==> src/rtl/erroneous_gate_pkg.sv <==
// Shared types and helpers for the fault-injecting gate array.
package erroneous_gate_pkg;

   typedef enum logic [1:0] {
      GATE_NAND = 2'b00,
      GATE_NOR  = 2'b01,
      GATE_AND  = 2'b10,
      GATE_XOR  = 2'b11
   } gate_e;

   typedef enum logic {
      FAULT_TRANSIENT = 1'b0,
      FAULT_STUCK     = 1'b1
   } fault_mode_e;

   typedef enum logic {
      LANE_OK    = 1'b0,
      LANE_STUCK = 1'b1
   } lane_state_e;

   localparam logic [15:0] LFSR_TAPS = 16'hB400;
   localparam logic [15:0] SEED_MUL  = 16'h9E37;

   // Per-lane seed: base ^ (SEED_MUL * (idx+1)), never zero.
   function automatic logic [15:0] lane_seed(input logic [15:0] base, input int unsigned idx);
      logic [31:0] prod;
      logic [15:0] s;
      prod = 32'(SEED_MUL) * 32'(idx + 1);
      s    = base ^ prod[15:0];
      if (s == '0) s = 16'h0001;
      return s;
   endfunction

   function automatic logic gate_eval(input gate_e g, input logic a, input logic b);
      logic r;
      case (g)
         GATE_NAND: r = ~(a & b);
         GATE_NOR:  r = ~(a | b);
         GATE_AND:  r = a & b;
         default:   r = a ^ b;
      endcase
      return r;
   endfunction

   // Galois right-shift step.
   function automatic logic [15:0] lfsr_next(input logic [15:0] s);
      return s[0] ? ((s >> 1) ^ LFSR_TAPS) : (s >> 1);
   endfunction

endpackage

==> src/rtl/erroneous_gate_lane.sv <==
// One fault-injecting gate lane: LFSR, OK/STUCK FSM, stuck timer,
// saturating fault counter and registered outputs.
module erroneous_gate_lane
   import erroneous_gate_pkg::*;
#(
   parameter int unsigned CNT_W        = 16,
   parameter int unsigned STUCK_CYCLES = 4,
   parameter logic [15:0] LANE_SEED    = 16'h0001
) (
   input  logic             clk,
   input  logic             reset,
   input  logic             en_i,
   input  gate_e            gate_sel_i,
   input  fault_mode_e      fault_mode_i,
   input  logic [15:0]      error_thresh_i,
   input  logic             clr_cnt_i,
   input  logic             x_i,
   input  logic             y_i,
   output logic             z_o,
   output logic             err_o,
   output logic [CNT_W-1:0] err_cnt_o
);

   localparam int unsigned SC_W = (STUCK_CYCLES > 1) ? $clog2(STUCK_CYCLES) : 1;

   lane_state_e      r_state;
   logic [15:0]      r_lfsr;
   logic [SC_W-1:0]  r_stuck_cnt;
   logic             r_stuck_val;
   logic             r_z;
   logic             r_err;
   logic [CNT_W-1:0] r_cnt;

   lane_state_e      w_state_nxt;
   logic [SC_W-1:0]  w_stuck_cnt_nxt;
   logic             w_stuck_val_nxt;
   logic             w_z_nxt;
   logic             w_err_nxt;
   logic             w_inc;
   logic [CNT_W-1:0] w_cnt_nxt;
   logic             w_ideal;
   logic             w_fault;

   assign w_ideal = gate_eval(gate_sel_i, x_i, y_i);
   assign w_fault = (r_lfsr <= error_thresh_i);

   // Next-state and next-output logic for the OK/STUCK lane FSM.
   // The episode ends on the transition that drains the timer to zero,
   // so the faulty value is shown on exactly STUCK_CYCLES enabled outputs.
   always_comb begin
      w_state_nxt     = r_state;
      w_stuck_cnt_nxt = r_stuck_cnt;
      w_stuck_val_nxt = r_stuck_val;
      w_z_nxt         = w_ideal;
      w_err_nxt       = 1'b0;
      w_inc           = 1'b0;
      unique case (r_state)
         LANE_OK: begin
            if (w_fault) begin
               w_z_nxt   = ~w_ideal;
               w_err_nxt = 1'b1;
               w_inc     = 1'b1;
               if (fault_mode_i == FAULT_STUCK) begin
                  w_stuck_val_nxt = ~w_ideal;
                  w_stuck_cnt_nxt = SC_W'(STUCK_CYCLES - 1);
                  w_state_nxt     = (STUCK_CYCLES > 1) ? LANE_STUCK : LANE_OK;
               end
            end
         end
         LANE_STUCK: begin
            w_z_nxt   = r_stuck_val;
            w_err_nxt = r_stuck_val ^ w_ideal;
            if (r_stuck_cnt != '0) w_stuck_cnt_nxt = r_stuck_cnt - 1'b1;
            if (r_stuck_cnt <= SC_W'(1)) w_state_nxt = LANE_OK;
         end
         default: w_state_nxt = LANE_OK;
      endcase
      w_cnt_nxt = r_cnt;
      if (w_inc && (r_cnt != '1)) w_cnt_nxt = r_cnt + 1'b1;
   end

   // Lane state registers; everything holds while disabled except the counter clear.
   always_ff @(posedge clk or posedge reset) begin
      if (reset) begin
         r_state     <= LANE_OK;
         r_lfsr      <= LANE_SEED;
         r_stuck_cnt <= '0;
         r_stuck_val <= 1'b0;
         r_z         <= 1'b0;
         r_err       <= 1'b0;
         r_cnt       <= '0;
      end else begin
         if (en_i) begin
            r_state     <= w_state_nxt;
            r_lfsr      <= lfsr_next(r_lfsr);
            r_stuck_cnt <= w_stuck_cnt_nxt;
            r_stuck_val <= w_stuck_val_nxt;
            r_z         <= w_z_nxt;
            r_err       <= w_err_nxt;
            r_cnt       <= w_cnt_nxt;
         end
         if (clr_cnt_i) r_cnt <= '0;
      end
   end

   assign z_o       = r_z;
   assign err_o     = r_err;
   assign err_cnt_o = r_cnt;

endmodule

==> src/rtl/erroneous_gate_array.sv <==
// Multi-channel fault-injecting gate: CHANNELS independent lanes with
// shared gate select, fault mode and error threshold.
module erroneous_gate_array
   import erroneous_gate_pkg::*;
#(
   parameter int unsigned CHANNELS     = 4,
   parameter int unsigned CNT_W        = 16,
   parameter int unsigned STUCK_CYCLES = 4,
   parameter logic [15:0] SEED         = 16'hACE1
) (
   input  logic                      clk,
   input  logic                      reset,
   input  logic                      en_i,
   input  logic [1:0]                gate_sel_i,
   input  logic                      fault_mode_i,
   input  logic [15:0]               error_thresh_i,
   input  logic                      clr_cnt_i,
   input  logic [CHANNELS-1:0]       x_i,
   input  logic [CHANNELS-1:0]       y_i,
   output logic [CHANNELS-1:0]       z_o,
   output logic [CHANNELS-1:0]       err_o,
   output logic [CHANNELS*CNT_W-1:0] err_cnt_o
);

   gate_e       w_gate;
   fault_mode_e w_mode;

   assign w_gate = gate_e'(gate_sel_i);
   assign w_mode = fault_mode_e'(fault_mode_i);

   for (genvar g = 0; g < CHANNELS; g++) begin : g_lane
      erroneous_gate_lane #(
         .CNT_W        (CNT_W),
         .STUCK_CYCLES (STUCK_CYCLES),
         .LANE_SEED    (lane_seed(SEED, g))
      ) u_lane (
         .clk            (clk),
         .reset          (reset),
         .en_i           (en_i),
         .gate_sel_i     (w_gate),
         .fault_mode_i   (w_mode),
         .error_thresh_i (error_thresh_i),
         .clr_cnt_i      (clr_cnt_i),
         .x_i            (x_i[g]),
         .y_i            (y_i[g]),
         .z_o            (z_o[g]),
         .err_o          (err_o[g]),
         .err_cnt_o      (err_cnt_o[g*CNT_W +: CNT_W])
      );
   end

endmodule

==> config.mk <==
export PLATFORM = ihp-sg13g2
export DESIGN_NAME = erroneous_gate_array
export DESIGN_NICKNAME = d
export VERILOG_FILES = /design/src/rtl/erroneous_gate_pkg.sv /design/src/rtl/erroneous_gate_lane.sv /design/src/rtl/erroneous_gate_array.sv
export SDC_FILE = /design/constraint.sdc
export NUM_CORES = 1
export LEC_CHECK = 0
export ABC_CLOCK_PERIOD_IN_PS = 6600
export BUFFER_PORTS_ARGS = -buffer_cell sg13g2_buf_2
export CAP_MARGIN = 40
export CORE_ASPECT_RATIO = 1.5
export CORE_UTILIZATION = 50
export DETAILED_ROUTE_END_ITERATION = 6
export GPL_TIMING_DRIVEN = 0
export PLACE_DENSITY_LB_ADDON = 0.12
export SLEW_MARGIN = 0
export SYNTH_ARGS = -nofsm -noshare
export SYNTH_HDL_FRONTEND = slang
export SYNTH_SLANG_ARGS = --single-unit
==> constraint.sdc <==
create_clock -name clk -period 6.6 [get_ports clk]
set_clock_uncertainty 0.05 [all_clocks]
set_input_delay 1.32 -clock clk [delete_from_list [all_inputs] [get_ports clk]]
set_output_delay 1.32 -clock clk [all_outputs]
set_load 0.01 [all_outputs]
==> metrics.md <==
| Metric | Value |
|---|---|
| Fin crit period | about 3.1 ns |
| CP endpoint kind | flip-flop |
| Metal3 wire length | 14700 um |
| CTS tree | done |
| FP Rows | 58 |
| Reg2reg setup slack | about 4.5 ns |
| Synthesis warning total | 1 |
| Maxcap violations | 0 |
| Antenna-violating nets left | 0 |
| Fmax | 0.318 GHz |
| CTS root buffer | buf_8 |
| Setup TNS | 0 ns |
| Final GP Congestion | between 0.4 and 0.5 |
| Worst VDD drop | a little over 7000 uV |
| Wirelength per Cell | between 20 and 30 um |
| Drt first pass iters | 5 |
| Die Span Y | between 200 and 300 um |
| Syn Nets | roughly 1100 |
| # Post-CTS Setup Buffers | 0 |
| Post-synthesis instance area | approximately 0.017 mm2 |
| Synthesized area per cell | 15.8 um2 |
| Clock transition at the registers of the reported paths | ~0.030 ns |
| Initial antenna violation count | 0 |
| Yosys top cell by area | dfrbpq_1 |
| Hold_buf cts | 0 |
| Inserted Clock Buffers | 49 |
| Clock latency on the worst-skew pair | 0.37 ns |
| Critical Path AT | between 3 and 4 ns |
| Tap cells | 0 |
| Port bufs | 84 |
| Core area | approximately 0.033 mm2 |
| Failing checks | max-fanout violations |
| Multi-input logic area | between 0.008 and 0.009 mm2 |
| Post-route core utilization | 0.596 |
| Status | complete, but fails checks |
| Worst Path Max Fanout | 8 |
| WHS | approximately 0.24 ns |
| Diode count | 0 |
| Synth cell types | 35 |
| Pins over their fanout limit | 1 |
| Fin area | 0.0194 mm2 |
| Total GRT Usage | 0.104 |
| Die W | about 180 um |
| Vias/cell | 6.57 |
| Die area | between 0.04 and 0.05 mm2 |
| GR Overflow Total | 0 |
| # resized after CTS | 0 |
| Wire length on Metal4 | 1780 um |
| Fillers | 1728 |
| Pleak | ~940 nW |
| Flip-flop and latch count after synthesis | 152 |
| DP Area | ~0.018 mm2 |
| First-pass GRT wire length | about 56000 um |
| Clock sinks | 152 |
| Hold Fails Final Rpt | 0 |
| Crit start category | input port |
| Synth Flop Type | dfrbpq_1 |
| Metal2 Wirelength | 19800 um |
| Sequential share of the synthesized area | 0.449 |
| Seq. cell area | between 0.007 and 0.008 mm2 |
| Vias | just over 8000 |
| I/O pins | between 100 and 150 |
| H-tree depth | 5 |
| Fin nets | around 1300 |
| Max-slew headroom | 0.855 |
| Yosys top cell area share | 0.449 |
| DRC viols | 0 |
| Hold/Removal Path Class | flip-flop to flip-flop |
| Share of layout cells above drive strength 1 | 0.143 |
| Worst-margin pin slew | between 0.3 and 0.4 ns |
| PwrDens | 170 mW/mm2 |
| DP HPWL | 27800 um |
| Final Max Slew Viols | 0 |
| Tcrit/Tclk final | 0.476 |
| Critical path type | input port to flip-flop |
| Initial DRC count | roughly 600 |
| Overall power | between 0.003 and 0.004 W |
| Unrepaired setup endpoints after global routing | no |
| Pin count of the biggest net entering global routing | 17 |
| Initial Util | 0.510 |
| Synth Instances | around 1000 |
| WP data required | approximately 6.8 ns |
| Largest cells by area after synthesis | dfrbpq_1 45%, mux2_1 5.7%, o21ai_1 4.7% |
| Area grow syn2layout | 17.0% |
| Vias in the first global route | between 7000 and 8000 |
| Wirelength, routed | 36200 um |
| Setup violations, final | 0 |
| Max clock buf depth | 3 |
==> final cells by class <==
class                           count  area share
Buffer                             82      0.0445
Clock buffer                       49      0.0776
Clock inverter                      8     0.00225
Inverter                           47      0.0132
Multi-Input combinational cell    765       0.413
Sequential cell                   152       0.384
Timing Repair Buffer              153      0.0652
==> kinds of logic (layout without fill, tap and decap cells) <==
group / after synthesis / in the layout / synth area share
flops: 152 / 152 / 0.449
compound gates: 211 / 211 / 0.125
mux: 52 / 52 / 0.0569
buf+inv: 129 / 339 / 0.0675
xor+xnor: 56 / 56 / 0.0491
simple gates: 446 / 446 / 0.252
==> synth_stat cells (all sizes together) (13+ instances only) <==
master    n
o21ai    86
buf      82
a221oi   16
xor2     19
nand2    76
or2      27
nor4     17
dfrbpq  152
inv      47
nand2b   39
nor3     22
nor2     92
nand4    19
mux2     52
and2     20
nor2b    34
xnor2    37
or3      22
nand3    31
and3     13
a21oi    86
==> metrics by stage <==
step	cells	setup slack, ns
3_3_place_gp	1130	1.15
3_5_place_dp	1199	3.08
6_report	1256	3.46
2_1_floorplan	1046	2.43
5_1_grt	1256	3.32
4_1_cts	1256	3.47
==> placed cells by master (no fill, tap or decap), types with 2 or more instances in the layout <==
master    instances
nor4_2            5
buf_2           103
nor3_2            2
a22oi_1          12
nand3_1          31
xor2_1           19
nand2_1          75
buf_4             8
o21ai_1          86
nor4_1           12
and2_1           20
or4_1            12
a21o_1           11
nor2b_1          34
or2_1            27
nor3_1           20
dfrbpq_1        152
and3_1           13
or3_1            22
nor2_2            2
buf_8            39
a221oi_1         16
nor2_1           90
nand2b_1         39
a21oi_1          85
nand3b_1         10
nand4_1          19
mux2_1           52
and4_1           12
inv_1            55
buf_16           18
xnor2_1          37
buf_1           116
==> power breakdown <==
group / switching [W] / internal, W
clock: 0.000330 / 0.000722
sequential: 0.000120 / 0.00152
combinational: 0.000317 / 0.000293
total: 0.000767 / 0.00253
==> state kept, by name (all words and copies together), names as in the netlist <==
register / count
g_lane.u_lane.err_cnt_o: 64
g_lane.u_lane.r_stuck_val: 4
g_lane.u_lane.err_o: 4
g_lane.u_lane.z_o: 4
g_lane.u_lane.r_stuck_cnt: 8
g_lane.u_lane.r_state: 4
g_lane.u_lane.r_lfsr: 64
==> per-layer routing <==
| metal | vias to the layer above | part of all wire | global-route usage |
|---|---|---|---|
| Metal2 | 3846 | 0.55 | 0.280 |
| Metal3 | 257 | 0.41 | 0.145 |
| Metal4 | 0 | 0.049 | 0.00445 |
| Metal5 | - | 0 | 0 |
| Metal1 | 4144 | - | - |
==> worst paths after layout <==
path | end | cells after the start | start
max in group asynchronous | g_lane[3].u_lane.r_lfsr[8] | 6 | reset
worst min register to register | g_lane[1].u_lane.r_lfsr[8] | 2 | g_lane[1].u_lane.r_lfsr[9]
worst max register to register | g_lane[2].u_lane.err_cnt_o[12] | 10 | g_lane[2].u_lane.r_lfsr[13]
worst min-delay path | g_lane[1].u_lane.r_lfsr[8] | 2 | g_lane[1].u_lane.r_lfsr[9]
min in group asynchronous | g_lane[2].u_lane.err_cnt_o[6] | 4 | reset
worst max-delay path | g_lane[2].u_lane.err_cnt_o[12] | 12 | error_thresh_i[15]
==> critical path, stage by stage <==
cell	delay (ns)
buf_16	0.05
buf_1	0.22
xnor2_1	0.15
nand4_1	0.26
nor4_2	0.20
nand4_1	0.34
nor2_2	0.18
nor2_2	0.08
buf_4	0.10
buf_1	0.14
nor3_2	0.12
mux2_1	0.18
Note: power is estimated with default switching activity, not from simulation.
